[src/rtl/arc4_encrypt.sv]
// ARC4 encryptor: reads a length-prefixed plaintext, runs init/KSA/PRGA over an
// external S RAM and writes the length-prefixed ciphertext to the ct RAM.
module arc4_encrypt #(
  parameter int unsigned KEY_BYTES = 3
) (
  input  logic                   clk,
  input  logic                   rst_n,
  input  logic                   en,
  output logic                   rdy,
  input  logic [8*KEY_BYTES-1:0] key,
  output logic [7:0]             pt_addr,
  input  logic [7:0]             pt_rddata,
  output logic [7:0]             ct_addr,
  output logic [7:0]             ct_wrdata,
  output logic                   ct_wren,
  output logic [7:0]             s_addr,
  output logic [7:0]             s_wrdata,
  output logic                   s_wren,
  input  logic [7:0]             s_rddata
);

  typedef enum logic [3:0] {
    IDLE, INIT,
    KSA_RI, KSA_J, KSA_WI, KSA_WJ,
    PLEN_R, PLEN_W,
    PRGA_I, PRGA_J, PRGA_WI, PRGA_WJ, PRGA_PAD, PRGA_OUT,
    DONE
  } state_t;

  state_t                 state, state_n;
  logic [7:0]             i, i_n, j, j_n, k, k_n, len, len_n;
  logic [7:0]             si, si_n, sj, sj_n;
  logic [7:0]             kidx, kidx_n;
  logic [8*KEY_BYTES-1:0] key_r, key_n;
  logic [7:0]             kb, jsum;

  // kidx tracks i mod KEY_BYTES incrementally instead of dividing
  always_comb begin
    kb = '0;
    for (int unsigned n = 0; n < KEY_BYTES; n++)
      if (kidx == 8'(n)) kb = key_r[8*(KEY_BYTES-n)-1 -: 8];
  end

  always_ff @(posedge clk or negedge rst_n) begin
    if (!rst_n) begin
      state <= IDLE;
      i     <= '0;
      j     <= '0;
      k     <= '0;
      len   <= '0;
      si    <= '0;
      sj    <= '0;
      kidx  <= '0;
      key_r <= '0;
    end else begin
      state <= state_n;
      i     <= i_n;
      j     <= j_n;
      k     <= k_n;
      len   <= len_n;
      si    <= si_n;
      sj    <= sj_n;
      kidx  <= kidx_n;
      key_r <= key_n;
    end
  end

  always_comb begin
    state_n   = state;
    i_n       = i;
    j_n       = j;
    k_n       = k;
    len_n     = len;
    si_n      = si;
    sj_n      = sj;
    kidx_n    = kidx;
    key_n     = key_r;
    jsum      = '0;
    rdy       = 1'b0;
    pt_addr   = '0;
    ct_addr   = '0;
    ct_wrdata = '0;
    ct_wren   = 1'b0;
    s_addr    = '0;
    s_wrdata  = '0;
    s_wren    = 1'b0;
    unique case (state)
      IDLE: begin
        rdy = 1'b1;
        if (en) begin
          key_n   = key;
          i_n     = '0;
          state_n = INIT;
        end
      end
      INIT: begin
        s_addr   = i;
        s_wrdata = i;
        s_wren   = 1'b1;
        i_n      = i + 8'd1;
        if (i == 8'hFF) begin
          j_n     = '0;
          kidx_n  = '0;
          state_n = KSA_RI;
        end
      end
      KSA_RI: begin
        s_addr  = i;
        state_n = KSA_J;
      end
      KSA_J: begin
        si_n    = s_rddata;
        jsum    = j + s_rddata + kb;
        j_n     = jsum;
        s_addr  = jsum;
        state_n = KSA_WI;
      end
      KSA_WI: begin
        sj_n     = s_rddata;
        s_addr   = i;
        s_wrdata = s_rddata;
        s_wren   = 1'b1;
        state_n  = KSA_WJ;
      end
      KSA_WJ: begin
        s_addr   = j;
        s_wrdata = si;
        s_wren   = 1'b1;
        i_n      = i + 8'd1;
        kidx_n   = (kidx == 8'(KEY_BYTES - 1)) ? '0 : kidx + 8'd1;
        if (i == 8'hFF) begin
          j_n     = '0;
          state_n = PLEN_R;
        end else begin
          state_n = KSA_RI;
        end
      end
      PLEN_R: begin
        pt_addr = '0;
        state_n = PLEN_W;
      end
      PLEN_W: begin
        len_n     = pt_rddata;
        ct_addr   = '0;
        ct_wrdata = pt_rddata;
        ct_wren   = 1'b1;
        k_n       = 8'd1;
        state_n   = (pt_rddata == 8'd0) ? DONE : PRGA_I;
      end
      PRGA_I: begin
        i_n     = i + 8'd1;
        s_addr  = i + 8'd1;
        state_n = PRGA_J;
      end
      PRGA_J: begin
        si_n    = s_rddata;
        jsum    = j + s_rddata;
        j_n     = jsum;
        s_addr  = jsum;
        state_n = PRGA_WI;
      end
      PRGA_WI: begin
        sj_n     = s_rddata;
        s_addr   = i;
        s_wrdata = s_rddata;
        s_wren   = 1'b1;
        state_n  = PRGA_WJ;
      end
      PRGA_WJ: begin
        s_addr   = j;
        s_wrdata = si;
        s_wren   = 1'b1;
        state_n  = PRGA_PAD;
      end
      PRGA_PAD: begin
        // swap leaves the sum unchanged, so the pre-swap values address the pad
        s_addr  = si + sj;
        pt_addr = k;
        state_n = PRGA_OUT;
      end
      PRGA_OUT: begin
        ct_addr   = k;
        ct_wrdata = s_rddata ^ pt_rddata;
        ct_wren   = 1'b1;
        k_n       = k + 8'd1;
        state_n   = (k == len) ? DONE : PRGA_I;
      end
      DONE: state_n = IDLE;
      default: state_n = IDLE;
    endcase
  end

endmodule
[config.mk]
export PLATFORM = ihp-sg13g2
export DESIGN_NAME = arc4_encrypt
export DESIGN_NICKNAME = d
export VERILOG_FILES = /design/src/rtl/arc4_encrypt.sv
export SDC_FILE = /design/constraint.sdc
export NUM_CORES = 1
export LEC_CHECK = 0
export ABC_AREA = 1
export BUFFER_PORTS_ARGS = -buffer_cell sg13g2_buf_1
export CORE_MARGIN = 20
export CORE_UTILIZATION = 58
export DETAILED_ROUTE_END_ITERATION = 8
export PLACE_DENSITY = 0.88
export SYNTH_ARGS = -nofsm -noshare
export SYNTH_HDL_FRONTEND = slang
export SYNTH_SLANG_ARGS = --single-unit
[constraint.sdc]
create_clock -name clk -period 1.91 [get_ports clk]
set_clock_uncertainty 0.05 [all_clocks]
set_input_delay 0.0955 -clock clk [delete_from_list [all_inputs] [get_ports clk]]
set_output_delay 0.0955 -clock clk [all_outputs]
set_load 0.02 [all_outputs]
==> out/qor.txt, run 1 <==
Tcrit/Tclk final = 1.27
Gr usage total = 0.116
Synth top area share = 0.439
Seq/Total Area, Yosys = 0.439
Clk slew on worst S/H paths = 0.04 ns
Metal2 wire length = 12300 um
Fin crit period = 2.43 ns
CTS Buf Count = 17
Status = finished with violations
Layout Cells excl Fill = 906
Flops & latches, synth = 84
Clk buf depth = 2
Routed wire length = 25000 um
Tap Count = 0
Metal3 WL = 10400 um
Setup crit start kind = flop
Switching part of the total power = 0.387
Post-DP Area = 0.0102 mm^2
Fmax = 0.411 GHz
Chip height = 167 um
Die width = 167 um
Setup crit end kind = output port
DIE AREA = 0.0279 mm^2
Start-to-end type of the worst setup path = flop to output port
Main area contributors after synthesis = dfrbpq_1, o21ai_1, nand2_1, mux2_1, inv_1
Average size of a mapped cell = 14.1 um^2
Placer Congestion = 0.547
Slew margin rel. = 0.801
Setup_tns = -3.09 ns
Std-Cell Core Area = 0.0153 mm^2
Placed cell count = 782
Diodes inserted = 0
Initial antenna violation count = 0
Pin count of the biggest net entering global routing = 17
Setup violators final = 10
Iter 0 DRT Violations = 542
Worst-margin pin slew = 0.498 ns
Clock latency on the worst-skew pair = 0.34 ns
Max-fanout violation count = 1
PwrDens = 802 mW/mm^2
Tightest Hold Check Type = input port to flop
RSZ-0062 raised after global routing = true
Post-route cell area = 0.0119 mm^2
Yosys cell types = 27
Post-DP HPWL = 16900 um
I/O pin count = 86
Layout area overhead = 26.7%
Endpoints failing hold = 0
Synthesized net count = 706
DRC violations left = 0
Worst setup margin = -0.520 ns
Mapped Cells = 663
Clock power frac = 0.120
TritonCTS clock tree = done
Pwr Total = 9530 uW
Nets@finish = 939
First-pass GRT wire length = 37300 um
CTS sink cnt = 84
Number of H-tree levels = 4
Hold WS = 0.00801 ns
Share of cells above drive strength 1 = 0.103
Vias in the first global route = 5460
Logic pwr share = 0.483
Syn. warnings = 1
P_sw = 3690 uW
Sequential share of power = 0.397
Grt ovf = 0
Max Used Layer = Metal5
Total number of vias = 5870
Buffers on Ports = 85
Drt pass-1 iters = 4
Pins Over Slew Limit = 0
Maxcap violations = 0
Maximum vdd drop = 15.8 mV
# rows = 32
Critical Path AT = 2.28 ns
Metal4 wire length = 2300 um
FF-to-FF setup slack = -0.51 ns
Required time of the critical path = 1.76 ns
DRT antenna net count = 0
DR WL/cell = 27.6 um
Leading area contributor after synthesis = dfrbpq_1
Starting Density = 0.612
Cell leakage power = 0.309 uW
Root buffer cell = buf_4
Internal = 5840 uW
Crit path max fanout = 4
Average via count per standard cell = 6.48
Failing checks = max-fanout violations, negative setup slack
Cell Area, Synth = 0.00938 mm^2
-- stage by stage --
step,worst slack (ns),utilization
final,-0.520,0.775
after global routing,-0.674,0.775
after CTS,-0.285,0.762
after detailed placement,-0.0327,0.667
after global placement,0.0403,0.667
after floorplan,0.104,-
-- layout by cell type, fill, tap and decap left out, types with 2 or more instances in the layout --
master and count:
o21ai_1 90, a21oi_2 5, nor4_1 2, nor2b_1 3, nor3_1 9, dlygate4sd3_1 36, buf_1 183, xnor2_1 25
a221oi_1 4, xor2_1 21, mux2_1 26, inv_2 3, nor2_2 11, dfrbpq_1 76, nand2b_1 4, buf_2 18
a21oi_1 26, buf_8 17, and3_1 4, dfrbpq_2 8, nor3_2 4, nand4_1 8, nor2_1 53, buf_4 2
nand3_1 22, inv_1 91, nand2_1 102, a22oi_1 24, a21o_1 2, nand2_2 23
-- state kept, by name (all words and copies together), names as in the netlist, 8 cells and up --
register,flops
i,8
si,8
key_r,24
len,8
j,8
k,8
kidx,8
sj,8
-- area by class of cell --
type / instances / area, um^2
multi-input cells: 472 / 4730
clock inverters: 12 / 65.3
inverters: 82 / 452
clock buffers: 17 / 392
fillers: 607 / 3450
repair buffers: 239 / 2120
flip-flops and latches: 84 / 4130
-- cells by family after synthesis --
kind of cell           Yosys count  synth area share
flip-flops                      84             0.439
buffers and inverters          107            0.0689
AND/OR/NAND/NOR                249             0.217
AO/OA/AOI/OAI                  151             0.154
XOR/XNOR                        46            0.0712
multiplexers                    26            0.0503
-- Yosys cell counts --
master,count
nor4_1,2
inv_1,82
nand2_2,13
mux2_1,26
nand4_1,8
nor3_1,13
o21ai_1,90
buf_2,2
a221oi_1,4
and3_1,5
nand2_1,112
and4_1,1
xor2_1,21
dfrbpq_1,84
buf_4,2
a22oi_1,24
nor2_1,58
a21oi_1,31
buf_1,21
nor2b_1,3
a21o_1,2
nor2b_2,1
nand2b_1,4
nand3b_1,1
nor2_2,6
xnor2_1,25
nand3_1,22
-- what timing repair did --
item,in CTS,in global routing
hold endpoints to repair,39,0
setup buffers,58,25
pin swaps,17,18
resized for setup,30,28
hold buffers,36,0
endpoints found under the setup margin,14,33
cloned,0,0
-- power by group through the flow --
stage	Combinational (uW)	Clock, uW	Sequential, uW
detailed placement	3670	0	3780
CTS	4200	1150	3760
finish	4600	1140	3780
global placement	3510	0	3740
global route	4990	1220	3830
floorplan	2700	0	3650
-- final timing paths --
path	start	cells past startpoint	endpoint
setup / recovery	j[1]	18	s_addr[7]
hold / removal	en	3	state[1]
setup reg to reg	j[1]	23	j[7]
hold reg to reg	sj[7]	2	sj[7]
max in group asynchronous	rst_n	4	kidx[7]
min in group asynchronous	rst_n	2	key_r[9]
-- critical path, cell delays in order (launching register included) --
cell	delay (ns)
dfrbpq_2	0.20
xnor2_1	0.12
o21ai_1	0.14
nand2_1	0.11
nand2_2	0.06
nand2_1	0.07
nand2_2	0.05
nand2_2	0.06
nand2_2	0.05
xor2_1	0.18
xor2_1	0.24
nand2_2	0.09
nand2_2	0.05
nand2_2	0.08
nand3_1	0.07
nand3_1	0.13
buf_1	0.10
nand3_1	0.04
buf_2	0.11
-- routing by layer --
metal	GRT usage	up-vias
Metal5	0	-
Metal4	0.00767	4
Metal3	0.172	428
Metal2	0.299	2702
Metal1	-	2736
(Power assumes the default switching activity.)
==> inputs of run 2 (changes only) <==
--- a/config.mk
+++ b/config.mk
@@ -10,6 +10,7 @@
 export CORE_MARGIN = 20
 export CORE_UTILIZATION = 58
 export DETAILED_ROUTE_END_ITERATION = 8
+export HOLD_SLACK_MARGIN = 0.15
 export PLACE_DENSITY = 0.88
 export SYNTH_ARGS = -nofsm -noshare
 export SYNTH_HDL_FRONTEND = slang
==> constraint.sdc (replaced) <==
create_clock -name clk -period 1.91 [get_ports clk]
set_clock_uncertainty 0.05 [all_clocks]
set_input_delay 0.0955 -clock clk [delete_from_list [all_inputs] [get_ports clk]]
set_output_delay 0.0955 -clock clk [all_outputs]
set_load 0.005 [all_outputs]
==> run 2 against run 1 <==
Compared with the run above: sequential power is essentially flat; wire length shrank 4.1%; flip-flop and latch count is the same; global-route usage shrank 0.30 points; final cell count grew 0.66%; combinational power shrank 6.7%; register-to-register slack gained 0.09 ns; via count shrank 0.31%; setup slack gained 0.098 ns; clock power is essentially flat; power shrank 3.5%; critical endpoint is now j[5]; the flow still finishes with violations (max-fanout violations, negative setup slack).
==> out/qor.txt, run 2 (same netlist as run 1, synthesis figures left out) <==
Average via count per standard cell = 6.42 (-0.96%)
Vias in the first global route = 5425 (-0.64%)
P_sw = 3380 uW (-8.3%)
Drt pass-1 iters = 4 (unchanged)
Crit path max fanout = 3 (-1)
FF-to-FF setup slack = -0.42 ns (+0.09 ns)
Chip height = 167 um (unchanged)
Fin crit period = 2.33 ns (-0.0978 ns)
Fillers = 618 (+1.8%)
Endpoints failing hold = 0 (unchanged)
Tap Count = 0 (unchanged)
Gr usage total = 0.113 (-0.00296)
Die width = 167 um (unchanged)
Pins Over Slew Limit = 0 (unchanged)
I/O pin count = 86 (unchanged)
Grt ovf = 0 (unchanged)
RR Startpoint = kidx[6]
Layout area overhead = 27.8%
RSZ-0062 raised after global routing = true
Most frequent cells in the layout = buf_1, nand2_1, inv_1
DR WL/cell = 26.3 um (-4.8%)
Initial antenna violation count = 0 (unchanged)
Cell leakage power = 0.303 uW (-2.1%)
Share of cells above drive strength 1 = 0.0954 (-0.00725)
Max FFs per register = 24 (unchanged)
Internal = 5810 uW (-0.48%)
TritonCTS clock tree = done
Setup crit start kind = flop
Root buffer cell = buf_4
Required time of the critical path = 2.08 ns (+0.32 ns)
Min-delay src = key[19]
Commonest non-fill, non-tap cell in the layout = buf_1
Pin count of the biggest net entering global routing = 17 (unchanged)
Failing checks = max-fanout violations, negative setup slack
Critical Path AT = 2.50 ns (+0.22 ns)
Start-to-end type of the worst setup path = flop to flop
Clock power frac = 0.123 (+0.003)
Place WS = -0.0891 ns (-0.0565 ns)
Nets@finish = 945 (+0.64%)
Crit path from = kidx[6]
DRC violations left = 0 (unchanged)
Setup violators final = 9 (-1)
Logic pwr share = 0.467 (-0.016)
Post-DP HPWL = 16800 um (-0.67%)
First-pass GRT wire length = 36600 um (-1.7%)
Tightest Hold Check Type = input port to flop
Maxcap violations = 0 (unchanged)
Clk slew on worst S/H paths = 0.04 ns (about the same)
DIE AREA = 0.0279 mm^2 (unchanged)
CTS Buf Count = 17 (unchanged)
Diodes inserted = 0 (unchanged)
Max-fanout violation count = 1 (unchanged)
Iter 0 DRT Violations = 496 (-8.5%)
Routed wire length = 24000 um (-4.1%)
Slew margin rel. = 0.797 (-0.00459)
Worst setup margin = -0.422 ns (+0.0978 ns)
Reg with most FFs = key_r
Maximum vdd drop = 16.1 mV (+1.8%)
Std-Cell Core Area = 0.0153 mm^2 (unchanged)
Hold WS = 0.252 ns (+0.244 ns)
Placer Congestion = 0.551 (+0.73%)
Total number of vias = 5852 (-0.31%)
Sequential share of power = 0.410 (+0.013)
DRT antenna net count = 0 (unchanged)
Worst-margin pin slew = 0.510 ns (+0.0115 ns)
Clock latency on the worst-skew pair = 0.34 ns (about the same)
Final core occ = 0.782 (+0.00663)
Starting Density = 0.612 (unchanged)
PwrDens = 767 mW/mm^2 (-4.3%)
Setup crit end kind = flop
CTS sink cnt = 84 (unchanged)
Tcrit/Tclk final = 1.22 (-0.0512)
# rows = 32 (unchanged)
Buffers on Ports = 85 (unchanged)
Number of H-tree levels = 4 (unchanged)
Switching part of the total power = 0.368 (-0.0193)
Status = finished with violations
Fmax = 0.429 GHz (+4.2%)
Clk buf depth = 2 (unchanged)
==> run 2: cell types whose count changed in the layout (fill, tap and decap cells not counted), sizes merged <==
cell / before / now
dlygate4sd3: 36 / 45
buf: 220 / 217
==> run 2: metal layers <==
layer	up-vias	track usage	routed length, um
Metal1	2746	-	-
Metal2	2688	0.300	11800
Metal3	414	0.164	9960
Metal4	4	0.00304	2130
Metal5	-	0	47
==> run 2: final cells by class <==
type,instances,area [um^2],share of cell area
Clock buffer,17,392,0.0327
Clock inverter,12,65.3,0.00545
Inverter,82,450,0.0375
Multi-Input combinational cell,472,4710,0.393
Sequential cell,84,4130,0.345
Timing Repair Buffer,245,2230,0.186
==> run 2: worst max-delay path, cell delays in order (launching register included) <==
cell      delay [ns]
dfrbpq_2        0.20
nor2_2          0.08
nand3_1         0.15
buf_2           0.13
nor2b_2         0.09
buf_1           0.09
nand2_1         0.05
nand3_1         0.08
xnor2_1         0.14
nand2_1         0.10
nand2_2         0.05
nand2_2         0.04
nand2_2         0.04
nand2_2         0.05
nand2_2         0.04
buf_1           0.08
a21oi_1         0.06
o21ai_1         0.09
buf_1           0.11
buf_1           0.06
buf_1           0.07
buf_1           0.07
buf_1           0.07
buf_1           0.06
buf_1           0.06
buf_1           0.06
a22oi_1         0.04
==> run 2: timing repair <==
action / 4_1_cts / 5_1_grt
hold buffers: 45 / 0
endpoints found under the hold margin: 55 / 0
pin swaps: 14 / 21
setup buffers: 52 / 27
endpoints found under the setup margin: 11 / 27
gates resized for setup: 20 / 31
==> run 2: worst paths after layout <==
check                      cells past startpoint   endpoint
min in group asynchronous                      2  key_r[17]
setup / recovery                              26       j[5]
setup reg to reg                              26       j[5]
hold / removal                                 3  key_r[19]
max in group asynchronous                      4      sj[7]
hold reg to reg                                2     len[1]
==> run 2: stage by stage <==
stage	total power (uW)	area (um^2)	setup TNS, ns	instances
after global placement	7060	10200	0	778
after floorplan	6160	9380	0	663
after CTS	8890	11800	-2.28	902
final	9190	12000	-2.42	912
after detailed placement	7250	10200	-0.177	778
after global routing	9730	12000	-4.32	912
==> run 2: power by group through the flow <==
| stage | Clock [uW] | Sequential (uW) | Combinational, uW |
|---|---|---|---|
| 2_1_floorplan | 0 | 3650 | 2510 |
| 6_report | 1130 | 3770 | 4290 |
| 4_1_cts | 1140 | 3750 | 4000 |
| 5_1_grt | 1210 | 3830 | 4690 |
| 3_3_place_gp | 0 | 3740 | 3310 |
| 3_5_place_dp | 0 | 3770 | 3480 |
==> inputs of run 3 (changes only) <==
--- a/config.mk
+++ b/config.mk
@@ -8,10 +8,11 @@
 export ABC_AREA = 1
 export BUFFER_PORTS_ARGS = -buffer_cell sg13g2_buf_1
 export CORE_MARGIN = 20
-export CORE_UTILIZATION = 58
+export CORE_UTILIZATION = 52
 export DETAILED_ROUTE_END_ITERATION = 8
 export HOLD_SLACK_MARGIN = 0.15
-export PLACE_DENSITY = 0.88
+export PLACE_DENSITY = 0.84
 export SYNTH_ARGS = -nofsm -noshare
 export SYNTH_HDL_FRONTEND = slang
 export SYNTH_SLANG_ARGS = --single-unit
+export TNS_END_PERCENT = 10
==> constraint.sdc (replaced) <==
create_clock -name clk -period 2 [get_ports clk]
set_clock_uncertainty 0.05 [all_clocks]
set_input_delay 0.1 -clock clk [delete_from_list [all_inputs] [get_ports clk]]
set_output_delay 0.1 -clock clk [all_outputs]
set_load 0.005 [all_outputs]
==> run 3 against run 2 <==
Compared with the run above: the flow still finishes with violations (max-fanout violations, negative setup slack); final cell count down 1.2%; first-iteration DRC count is 35% lower; die area rose by 8.7%; wire length down 2.7%; via count shrank 3.8%; combinational power is 4% lower; count of clock-buffer cells in the layout did not move; non-clock buffer count down 11; setup slack better by 0.038 ns; critical endpoint is now s_addr[5]; highest routed layer unchanged.
==> out/qor.txt, run 3 (same netlist as run 1, synthesis figures left out) <==
Status = finished with violations
Failing checks = max-fanout violations, negative setup slack
DIE AREA = 0.0304 mm^2 (+8.7%)
Average via count per standard cell = 6.25 (-2.6%)
CP dominant cell by count = nand2_2
Most frequent cells in the layout = buf_1, nand2_1, inv_1
Diodes inserted = 0 (unchanged)
Fin crit period = 2.38 ns
Placed cell count = 772 (-0.77%)
Worst-path cell chain = nor2_2 -> nand3_1 -> buf_2 -> nor2b_2 -> nand2_2 -> nand3_1 -> buf_1 -> nand2_2 -> o21ai_1 -> nand2_1 -> nand2_2 -> nand2_2 -> nand2_2 -> nand2_2 -> nand2_2 -> buf_2 -> a21oi_1 -> o21ai_1 -> nand3b_1 -> buf_2
Place WS = 0.0105 ns (+0.0996 ns)
CTS Buf Count = 17 (unchanged)
Endpoints failing hold = 0 (unchanged)
FF-to-FF End = j[7]
Critical Path AT = 2.23 ns (-0.27 ns)
Required time of the critical path = 1.85 ns (-0.23 ns)
Hold WS = 0.256 ns (+0.00410 ns)
Hold path depth = 4 (+1)
Logic pwr share = 0.469 (+0.002)
Chip height = 174 um (+4.3%)
Sequential share of power = 0.408 (-0.002)
Root buffer cell = buf_4
Die width = 174 um (+4.3%)
I/O pin count = 86 (unchanged)
CTS sink cnt = 84 (unchanged)
Pwr Total = 8780 uW (-4.5%)
Total number of vias = 5630 (-3.8%)
# rows = 34 (+6.3%)
Nets@finish = 934 (-1.2%)
Post-DP Area = 0.0102 mm^2 (-0.44%)
Grt ovf = 0 (unchanged)
Max FFs per register = 24 (unchanged)
Pins Over Slew Limit = 0 (unchanged)
Number of H-tree levels = 4 (unchanged)
Layout Cells excl Fill = 901 (-1.2%)
Placer Congestion = 0.543 (-1.5%)
Switching part of the total power = 0.365 (-0.00262)
TritonCTS clock tree = done
Buffers on Ports = 85 (unchanged)
Worst path slowest cell = dfrbpq_2
Clk slew on worst S/H paths = 0.04 ns (about the same)
RSZ-0062 raised after global routing = true
Vias in the first global route = 5423 (-0.037%)
Start-to-end type of the worst setup path = flop to output port
Share of cells above drive strength 1 = 0.0821 (-0.0133)
Fmax = 0.419 GHz
Clk buf depth = 2 (unchanged)
DRT antenna net count = 0 (unchanged)
Worst-margin pin slew = 0.501 ns (-0.00815 ns)
Pin count of the biggest net entering global routing = 17 (unchanged)
Drt pass-1 iters = 4 (unchanged)
Min-delay src = key[9]
DR WL/cell = 25.9 um (-1.5%)
FF-to-FF setup slack = -0.11 ns (+0.31 ns)
Maximum vdd drop = 9.54 mV (-41%)
Max-fanout violation count = 1 (unchanged)
Post-DP HPWL = 16600 um (-1.4%)
Slew margin rel. = 0.800 (+0.00325)
Clock power frac = 0.123 (about the same)
RR Startpoint = kidx[7]
Routed wire length = 23300 um (-2.7%)
DRC violations left = 0 (unchanged)
Tightest Hold Check Type = input port to flop
Worst setup margin = -0.384 ns (+0.0382 ns)
Post-route cell area = 0.0119 mm^2 (-1.0%)
Crit path from = kidx[7]
Hold endpoint = key_r[9]
Gr usage total = 0.102 (-0.0106)
Cell leakage power = 0.425 uW (+40%)
Starting Density = 0.545 (-0.0669)
Tap Count = 0 (unchanged)
Reg with most FFs = key_r
Crit path max fanout = 3 (unchanged)
Clock latency on the worst-skew pair = 0.34 ns (about the same)
Tcrit/Tclk final = 1.19
Worst R2R Path Depth = 23 (-12%)
Internal = 5570 uW (-4.1%)
Setup crit start kind = flop
P_sw = 3210 uW (-5.2%)
Commonest non-fill, non-tap cell in the layout = buf_1
PwrDens = 740 mW/mm^2 (-3.5%)
Layout area overhead = 26.5%
Max incr delay on CP = 0.19 ns (about the same)
Initial antenna violation count = 0 (unchanged)
Maxcap violations = 0 (unchanged)
Iter 0 DRT Violations = 324 (-35%)
Std-Cell Core Area = 0.0172 mm^2 (+12%)
Setup crit end kind = output port
First-pass GRT wire length = 36000 um (-1.7%)
Setup violators final = 9 (unchanged)
==> run 3: through the flow <==
step                TNS [ns]  utilization
floorplan                  0            -
global placement           0        0.590
detailed placement         0        0.590
CTS                    -1.02        0.679
global route           -3.84        0.689
finish                 -2.34        0.689
==> run 3: worst max-delay path, delay by kind of cell (launching register included) <==
kind	cells	cell delay, ns
AND/OR/NAND/NOR	13	0.99
AO/OA/AOI/OAI	3	0.30
flip-flops	1	0.19
buffers and inverters	4	0.42
==> run 3: layout make-up <==
cell class	count	area [um^2]
clock inverter	12	65.3
timing repair buffer	234	2160
clock buffer	17	392
sequential	84	4130
multi-input combinational	472	4670
fill	772	5350
inverter	82	446
==> run 3: routing by layer <==
layer	global-route usage	share of wire	vias to the layer above	routed length, um
Metal5	0	0.00056	-	13
Metal1	-	-	2726	-
Metal3	0.156	0.43	288	10100
Metal2	0.260	0.50	2610	11600
Metal4	0.00547	0.070	6	1620
==> run 3: how the worst max path moves through the flow <==
stage                           end  cells after the start
after global routing      s_addr[5]                     20
after global placement    s_addr[6]                     17
after CTS                 s_addr[7]                     22
after detailed placement  s_addr[7]                     19
after floorplan                j[7]                     20
final                     s_addr[5]                     20
==> run 3: power by group through the flow <==
stage	clock network, uW	logic, uW	registers [uW]
global placement	0	3150	3580
finish	1080	4120	3580
CTS	1090	3730	3580
global route	1150	4490	3630
floorplan	0	2400	3490
detailed placement	0	3280	3600
==> run 3: repair_timing <==
action | 4_1_cts | 5_1_grt
hold buffers | 46 | 0
gates cloned | 0 | 0
hold endpoints to repair | 54 | 0
setup endpoints to repair | 5 | 18
pin swaps | 16 | 12
setup buffers | 41 | 17
gates resized for setup | 15 | 22
